--- src/rtl/seg_agu_pipe.sv ---
// seg_agu_pipe
// Two-stage segment:offset address generation unit for an 8086-style core.
// Holds the segment register file. Stage 1 forms EA = base + index + disp
// (mod 2^OFF_W) and captures the selected segment. Stage 2 forms
// phys = (segment << SEG_SHIFT) + EA (mod 2^PA_W).
//
// Optional feature macro: SEG_AGU_LIMIT_CHECK_EN
//   When defined, adds a per-segment limit register file and out_fault.
//   out_fault flags EA > limit of the selected segment; the address is
//   still produced.
//
// Ports:
//   clk, rst                         clock (rising edge), async active-high reset
//   seg_wr_en/sel/data               segment register write
//   in_valid/in_ready                request handshake
//   in_seg_sel                       segment used by the request
//   in_base/in_index/in_disp         address components
//   in_use_base/in_use_index         include base / index in the sum
//   out_valid/out_ready              result handshake
//   out_ea, out_addr                 effective and physical address
//   seg_lim_wr_en/sel/data           limit register write (macro only)
//   out_fault                        limit violation flag (macro only)

module seg_agu_pipe #(
    parameter int OFF_W     = 16,
    parameter int SEG_SHIFT = 4,
    parameter int PA_W      = 20,
    parameter int NUM_SEG   = 4,
    parameter int SEL_W     = 2
) (
    input  logic             clk,
    input  logic             rst,
    input  logic             seg_wr_en,
    input  logic [SEL_W-1:0] seg_wr_sel,
    input  logic [OFF_W-1:0] seg_wr_data,
`ifdef SEG_AGU_LIMIT_CHECK_EN
    input  logic             seg_lim_wr_en,
    input  logic [SEL_W-1:0] seg_lim_wr_sel,
    input  logic [OFF_W-1:0] seg_lim_wr_data,
    output logic             out_fault,
`endif
    input  logic             in_valid,
    output logic             in_ready,
    input  logic [SEL_W-1:0] in_seg_sel,
    input  logic [OFF_W-1:0] in_base,
    input  logic [OFF_W-1:0] in_index,
    input  logic [OFF_W-1:0] in_disp,
    input  logic             in_use_base,
    input  logic             in_use_index,
    output logic             out_valid,
    input  logic             out_ready,
    output logic [OFF_W-1:0] out_ea,
    output logic [PA_W-1:0]  out_addr
);

    // Sum width wide enough for the shifted segment and for PA_W.
    localparam int SUM_W = (OFF_W + SEG_SHIFT > PA_W) ? (OFF_W + SEG_SHIFT) : PA_W;

    logic [OFF_W-1:0] r_seg [NUM_SEG];

    logic             r_s1_valid;
    logic [OFF_W-1:0] r_s1_ea;
    logic [OFF_W-1:0] r_s1_seg;

    logic             r_out_valid;
    logic [OFF_W-1:0] r_out_ea;
    logic [PA_W-1:0]  r_out_addr;

    logic             w_s2_adv;
    logic             w_accept;
    logic [OFF_W-1:0] w_ea;
    logic [OFF_W-1:0] w_seg_rd;
    logic [SUM_W-1:0] w_phys;

    // Stage 2 can take new data when empty or draining this cycle;
    // stage 1 can take new data when empty or moving into stage 2.
    assign w_s2_adv = !r_out_valid || out_ready;
    assign in_ready = !r_s1_valid || w_s2_adv;
    assign w_accept = in_valid && in_ready;

    assign w_ea = (in_use_base  ? in_base  : '0)
                + (in_use_index ? in_index : '0)
                + in_disp;

    // Selected segment, with same-cycle write forwarded. Out-of-range
    // selects never match a register and read as zero.
    always_comb begin
        w_seg_rd = '0;
        for (int i = 0; i < NUM_SEG; i++) begin
            if (in_seg_sel == SEL_W'(i)) begin
                w_seg_rd = (seg_wr_en && (seg_wr_sel == in_seg_sel)) ? seg_wr_data : r_seg[i];
            end
        end
    end

    assign w_phys = (SUM_W'(r_s1_seg) << SEG_SHIFT) + SUM_W'(r_s1_ea);

    // Segment register file; CS (index 1) resets to all-ones.
    always_ff @(posedge clk or posedge rst) begin
        if (rst) begin
            for (int i = 0; i < NUM_SEG; i++) begin
                r_seg[i] <= (i == 1) ? {OFF_W{1'b1}} : {OFF_W{1'b0}};
            end
        end else if (seg_wr_en) begin
            for (int i = 0; i < NUM_SEG; i++) begin
                if (seg_wr_sel == SEL_W'(i)) begin
                    r_seg[i] <= seg_wr_data;
                end
            end
        end
    end

    always_ff @(posedge clk or posedge rst) begin
        if (rst) begin
            r_s1_valid <= 1'b0;
            r_s1_ea    <= '0;
            r_s1_seg   <= '0;
        end else if (in_ready) begin
            r_s1_valid <= in_valid;
            if (in_valid) begin
                r_s1_ea  <= w_ea;
                r_s1_seg <= w_seg_rd;
            end
        end
    end

    always_ff @(posedge clk or posedge rst) begin
        if (rst) begin
            r_out_valid <= 1'b0;
            r_out_ea    <= '0;
            r_out_addr  <= '0;
        end else if (w_s2_adv) begin
            r_out_valid <= r_s1_valid;
            if (r_s1_valid) begin
                r_out_ea   <= r_s1_ea;
                r_out_addr <= w_phys[PA_W-1:0];
            end
        end
    end

    assign out_valid = r_out_valid;
    assign out_ea    = r_out_ea;
    assign out_addr  = r_out_addr;

`ifdef SEG_AGU_LIMIT_CHECK_EN
    logic [OFF_W-1:0] r_lim [NUM_SEG];
    logic [OFF_W-1:0] r_s1_lim;
    logic             r_out_fault;
    logic [OFF_W-1:0] w_lim_rd;

    always_comb begin
        w_lim_rd = '0;
        for (int i = 0; i < NUM_SEG; i++) begin
            if (in_seg_sel == SEL_W'(i)) begin
                w_lim_rd = (seg_lim_wr_en && (seg_lim_wr_sel == in_seg_sel)) ? seg_lim_wr_data : r_lim[i];
            end
        end
    end

    always_ff @(posedge clk or posedge rst) begin
        if (rst) begin
            for (int i = 0; i < NUM_SEG; i++) begin
                r_lim[i] <= {OFF_W{1'b1}};
            end
        end else if (seg_lim_wr_en) begin
            for (int i = 0; i < NUM_SEG; i++) begin
                if (seg_lim_wr_sel == SEL_W'(i)) begin
                    r_lim[i] <= seg_lim_wr_data;
                end
            end
        end
    end

    always_ff @(posedge clk or posedge rst) begin
        if (rst) begin
            r_s1_lim    <= '0;
            r_out_fault <= 1'b0;
        end else begin
            if (w_accept) begin
                r_s1_lim <= w_lim_rd;
            end
            if (w_s2_adv && r_s1_valid) begin
                r_out_fault <= (r_s1_ea > r_s1_lim);
            end
        end
    end

    assign out_fault = r_out_fault;
`else
    logic w_unused;
    assign w_unused = w_accept;
`endif

endmodule

--- config.mk ---
export PLATFORM = ihp-sg13g2
export DESIGN_NAME = seg_agu_pipe
export DESIGN_NICKNAME = d
export VERILOG_FILES = /design/src/rtl/seg_agu_pipe.sv
export SDC_FILE = /design/constraint.sdc
export NUM_CORES = 1
export LEC_CHECK = 0
export ABC_AREA = 1
export BUFFER_PORTS_ARGS = -buffer_cell sg13g2_buf_2
export CORE_UTILIZATION = 59
export CTS_BUF_LIST = sg13g2_buf_8
export DETAILED_ROUTE_END_ITERATION = 10
export GPL_ROUTABILITY_DRIVEN = 1
export PLACE_DENSITY = 0.82
export SLEW_MARGIN = 20
export SYNTH_ARGS = -nofsm -noshare
export SYNTH_HDL_FRONTEND = slang
export SYNTH_SLANG_ARGS = --single-unit
--- constraint.sdc ---
create_clock -name clk -period 3.6 [get_ports clk]
set_clock_uncertainty 0.05 [all_clocks]
set_input_delay 0.54 -clock clk [delete_from_list [all_inputs] [get_ports clk]]
set_output_delay 0.54 -clock clk [all_outputs]
set_load 0.03 [all_outputs]
==> impl_metrics.toml, run 1 <==
[status]
status = "complete, but fails checks"
violations = "fanout limit"

[global_route]
grt_max_degree = 17
grt_usage_pct = 9.78
antenna_found_initial = 0
first_global_vias = 6440
overflow = 0
grt_first_pass_wirelength_um = 38800

[pwr]
p_sw_share_pct = 23.9
power_frac_seq_pct = 51.1
power_switching_mw = 1.17
clockPowerShare_pct = 29.8
power_density_nw_per_um2 = 322
internal_power_mw = 3.74
power_mw = 4.91
p_leak_nw = 476
power_frac_comb_pct = 19.0
vdd_drop_max_mv = 3.94

[clock_tree]
insertion_delay_ns = 0.30
cts_setup_buffers = 0
clk_pin_slew_ns = 0.02
cts_resized = 0
clkSinkCount = 130
cts_hold_buf = 0
cts-root-buf = "buf_8"
numCtsBuffers = 49
cts_tree = "done"
cts_max_level = 5
clockBufferDepth = 3

[setup_path]
crit_chain = "buf_2 > buf_1 > inv_2 > buf_1 > o21ai_1 > nand2b_1 > xnor2_1 > inv_1 > nand2_1 > nor2b_1 > nor2b_1 > nand3_1 > nand2_2 > nand3_1 > nand2_1 > nand2_1 > nand2_2 > nand2_1 > nand2_1 > nand2_1 > nand2_1 > nand3_1 > nand2_1"
required_ns = 3.73
path_class = "primary input to flop"
critPathMaxFanout = 8
endpoint_kind = "flop"
crit_arrival_ns = 2.37
critPathMaxStageDelay_ns = 0.16
rr_worst_depth = 20
cpMostUsedCell = "nand2_1"
slowest_stage = "nor2b_1"
start_kind = "primary input"

[sta]
max_freq_mhz = 445
setup_viol = 0
rsz0062_at_grt = "false"
fin_setup_tns_ns = 0
holdWs_ns = 0.236
worst_slack_ns = 1.35
fin_crit_sh_pct = 62.4
worst_pin_slew_ns = 0.350
finalCriticalPeriod_ns = 2.25
drv_fanout = 1
relSlewSlack_pct = 86.1
finalMaxSlewViolations = 0
final-hold-violation-count = 0

[floorplan]
die_h_um = 183
io_pins = 113
die_area_um2 = 33600
taps = 0
initial_core_util_pct = 61.0
die_width_um = 183
num_rows = 38
core_area_um2 = 21200

[finish]
final_layout_size_suffix_gt1_share_pct = 16.5
antenna_cells = 0
syn2layout_area_growth_pct = 17.7
post-route-util_pct = 71.9
fillers = 980
layout.nets = 1171

[yosys]
yosysTopAreaCellShare_pct = 49.1
synthCells = 909
synth_area_per_cell_um2 = 14.3
ys_ff_latch = 130
ys_warn_count = 1
ys_top_cells_by_area = "dfrbpq_1, nand2_1, o21ai_1"
yosys.cell_types.count = 24
synth_area_leader_cell = "dfrbpq_1"
synth_common_cells = "nand2_1, dfrbpq_1, o21ai_1"
syn_nets = 984
synth-main-ff-cell = "dfrbpq_1"
synth_most_common_cell = "nand2_1"
yosysSeqAreaShare_pct = 49.1
syn-cell-area_um2 = 13000

[run]
maxCapViolations = 0

[min_path]
min_path_type = "flop to flop"
hold_depth = 2

[placed_design]
pre_cts_ws_ns = 1.08
hpwl_um = 18300
port_buffers = 112
place.gp.congestion = 0.529

[drt]
wirelength_metal2_um = 12700
wl_metal3_um = 10600
finalWirelength_um = 24100
drc_errors = 0
dr.first_iter.drc_count = 461
first_pass_iters = 5
viasPerCell = 5.83
vias = 6388
ant_nets = 0
wl_per_cell_um = 22.0
wl_metal4_um = 749
[state kept, by name (all words and copies together) (netlist names)]
register    cells
out_addr       16
out_ea         16
out_valid       1
r_s1_ea        16
r_s1_seg       16
r_s1_valid      1
r_seg          64
[cells in the final DEF, fill, tap and decap left out, types with 9 or more instances in the layout]
cell type	netlist	layout
a22oi_1	11	11
o21ai_1	116	116
a21oi_1	68	68
nor2_1	49	49
nor3_1	11	11
nand2_2	18	18
dfrbpq_1	130	130
nand2b_1	30	30
xor2_1	12	12
buf_8	2	49
buf_2	2	112
buf_1	37	68
mux2_1	9	9
nand3_1	31	31
nand4_1	13	13
inv_1	115	117
xnor2_1	35	35
nor2b_1	11	11
nand2_1	202	202
[logic make-up (layout without fill, tap and decap cells)]
logic type,Yosys count,in the layout,share of synthesized area [%]
AOI/OAI and AO/OA,196,196,13.9
xor gates and xnor gates,47,47,5.26
buffers and inverters,160,347,7.80
muxes,9,9,1.26
DFF,130,130,49.1
and+or+nand+nor,367,367,22.6
[per-layer routing]
| layer | GRT usage (%) | vias up | share of wire [%] |
|---|---|---|---|
| Metal5 | 0 | - | 0.017 |
| Metal1 | - | 3387 | - |
| Metal3 | 15.3 | 135 | 44 |
| Metal4 | 0.227 | 2 | 3.1 |
| Metal2 | 24.7 | 2864 | 53 |
[layout make-up]
type | count | area, µm² | share of cell area, %
flip-flops and latches | 130 | 6370 | 41.7
repair buffers | 180 | 1510 | 9.89
inverters | 116 | 633 | 4.15
clock buffers | 49 | 1160 | 7.57
clock inverters | 2 | 10.9 | 0.0713
multi-input cells | 619 | 5580 | 36.6
[worst paths after layout]
path	from	endpoint	slack, ns
min in group asynchronous	rst	r_seg[49]$_DFFE_PP0P_	0.53
max reg2reg	r_s1_ea[4]$_DFFE_PP0P_	out_addr[18]$_DFFE_PP0P_	1.59
max	in_use_base	r_s1_ea[15]$_DFFE_PP0P_	1.35
min reg2reg	r_seg[42]$_DFFE_PP1P_	r_seg[42]$_DFFE_PP1P_	0.24
min	r_seg[42]$_DFFE_PP1P_	r_seg[42]$_DFFE_PP1P_	0.24
max in group asynchronous	rst	out_ea[14]$_DFFE_PP0P_	2.06
[critical path: cells and delay by family]
| kind | cells | cell delay, ns |
|---|---|---|
| AND/OR/NAND/NOR | 16 | 1.11 |
| XOR/XNOR | 1 | 0.07 |
| AO/OA/AOI/OAI | 1 | 0.15 |
| buffers and inverters | 5 | 0.51 |
[metrics by stage]
stage	cell area (µm²)	cells
after global routing	15300	1096
after global placement	14100	1045
final	15300	1096
after floorplan	13000	909
after CTS	15300	1096
after detailed placement	14100	1045
[power by group through the flow]
stage | Combinational (mW) | Clock, mW | Sequential [mW]
floorplan | 0.535 | 0 | 2.62
global placement | 0.912 | 0 | 2.51
detailed placement | 0.931 | 0 | 2.52
CTS | 0.940 | 1.46 | 2.51
global route | 1.03 | 1.55 | 2.54
finish | 0.935 | 1.47 | 2.51
No activity file was read; power rests on OpenSTA's default activity.
==> run 2, diff against run 1 <==
- ABC_AREA: 1 -> 0
- PLACE_DENSITY: 0.82 -> 0.81
- clock period: 3.6 -> 2.3 ns (I/O delays scaled with it)
==> impl_metrics.toml, run 2 <==
[floorplan]
taps = 0
io_pins = 113
die_width_um = 187
die_area_um2 = 35100
initial_core_util_pct = 61.1
core_area_um2 = 22400
num_rows = 39
die_h_um = 187

[placed_design]
dp_cells = 927
port_buffers = 112
dpl-instance-area_um2 = 14800
place.gp.congestion = 0.538
hpwl_um = 20100

[drt]
drc_errors = 0
viasPerCell = 6.36
first_pass_iters = 5
wirelength_metal2_um = 14600
wl_metal4_um = 862
ant_nets = 0
wl_metal3_um = 10600
dr.first_iter.drc_count = 437
vias = 6224
finalWirelength_um = 26000
wl_per_cell_um = 26.6

[sta]
worst_pin_slew_ns = 0.422
relSlewSlack_pct = 83.2
finalMaxSlewViolations = 0
max_freq_mhz = 490
holdWs_ns = 0.174
drv_fanout = 1
fin_setup_tns_ns = 0
rsz0062_at_grt = "false"
fin_crit_sh_pct = 88.8
final-hold-violation-count = 0
setup_viol = 0
finalCriticalPeriod_ns = 2.04

[clock_tree]
cts_hold_buf = 0
clkSinkCount = 130
cts_setup_buffers = 0
clockBufferDepth = 3
cts_max_level = 5
cts_tree = "done"
cts_resized = 0
cts-root-buf = "buf_8"
insertion_delay_ns = 0.30
clk_pin_slew_ns = 0.02
numCtsBuffers = 49

[global_route]
grt_usage_pct = 9.87
overflow = 0
grt_first_pass_wirelength_um = 42100
antenna_found_initial = 0
grt_max_degree = 17
first_global_vias = 6396

[finish]
fin_cells = 978
final_layout_size_suffix_gt1_share_pct = 18.2
antenna_cells = 0
post-route-cell-area_um2 = 16000
largest_reg_flops = 64
largest-register = "r_seg"
layout.nets = 1053
syn2layout_area_growth_pct = 16.7
final_cell_mix = "dfrbpq_1, buf_2, nand2_1, o21ai_1, mux2_1"
final_common_cell = "dfrbpq_1"

[status]
status = "complete, but fails checks"
violations = "fanout limit"

[yosys]
ys_ff_latch = 130
synthCells = 795
ys_warn_count = 1
synth_area_per_cell_um2 = 17.2
synth_most_common_cell = "dfrbpq_1"
synth_area_leader_cell = "dfrbpq_1"
ys_top_cells_by_area = "dfrbpq_1, mux2_1, o21ai_1"
yosysTopAreaCellShare_pct = 46.5
synth-main-ff-cell = "dfrbpq_1"
yosysSeqAreaShare_pct = 46.5
syn-cell-area_um2 = 13700
synth_common_cells = "dfrbpq_1, nand2_1, o21ai_1"
syn_nets = 870
yosys.cell_types.count = 33

[setup_path]
critPathBufInv = 0
critPathMaxStageDelay_ns = 0.24
path_class = "flop to flop"
endpoint_kind = "flop"
slowest_stage = "dfrbpq_1"
crit_chain = "a22oi_1 > or3_1 > a21oi_1 > a221oi_1 > a22oi_1 > nor3_1 > o21ai_1 > a21o_1 > nand4_1 > xor2_1 > o21ai_1"
critPathMaxFanout = 5
cp_top_family = "compound AO/OA/AOI/OAI gates"
start_kind = "flop"
required_ns = 2.41
crit_arrival_ns = 2.16

[pwr]
power_density_nw_per_um2 = 512
power_mw = 8.18
vdd_drop_max_mv = 5.27
p_leak_nw = 526

[min_path]
min_path_type = "primary input to flop"

[run]
maxCapViolations = 0
[run 2: cell type report]
type	instances	area [µm²]
Clock buffer	49	1160
Clock inverter	2	10.9
Fill cell	986	6430
Inverter	27	149
Multi-Input combinational cell	586	6760
Sequential cell	130	6370
Timing Repair Buffer	184	1550
[run 2: routing by layer]
layer / vias to the layer above / part of all wire, % / global-route usage, %
Metal3: 176 / 41 / 14.7
Metal5: - / 0 / 0
Metal2: 2845 / 56 / 26.1
Metal1: 3201 / - / -
Metal4: 2 / 3.3 / 0
[run 2: through the flow]
step           utilization (%)  setup slack (ns)
2_1_floorplan                -             0.356
3_3_place_gp              66.1             0.185
3_5_place_dp              66.1            0.0881
4_1_cts                   71.3             0.253
5_1_grt                   71.3            0.0841
6_report                  71.3             0.258
[run 2: cells by family (layout without fill, tap and decap cells)]
logic type	Yosys count	count (layout)	share of synthesized area [%]
AND/OR/NAND/NOR	254	254	15.5
AO/OA/AOI/OAI	167	167	11.7
flip-flops	130	130	46.5
multiplexers	85	85	13.6
XOR/XNOR	80	80	8.47
buffers and inverters	79	262	4.22
[run 2: final timing paths]
check	cells after the start	slack [ns]	startpoint	to
max in group asynchronous	5	1.21	rst	r_seg[62]$_DFFE_PP0P_
worst min register to register	2	0.23	out_addr[7]$_DFFE_PP0P_	out_addr[7]$_DFFE_PP0P_
worst max-delay path	11	0.26	r_s1_ea[4]$_DFFE_PP0P_	out_addr[19]$_DFFE_PP0P_
worst min-delay path	2	0.17	seg_wr_data[9]	r_seg[41]$_DFFE_PP1P_
min in group asynchronous	3	0.39	rst	r_seg[32]$_DFFE_PP1P_
worst max register to register	11	0.26	r_s1_ea[4]$_DFFE_PP0P_	out_addr[19]$_DFFE_PP0P_
[run 2: power by group]
group / total, mW / switching (mW) / internal, mW
clock network: 2.29 / 0.734 / 1.56
logic: 1.77 / 0.979 / 0.786
registers: 4.13 / 0.296 / 3.83
total: 8.18 / 2.01 / 6.17
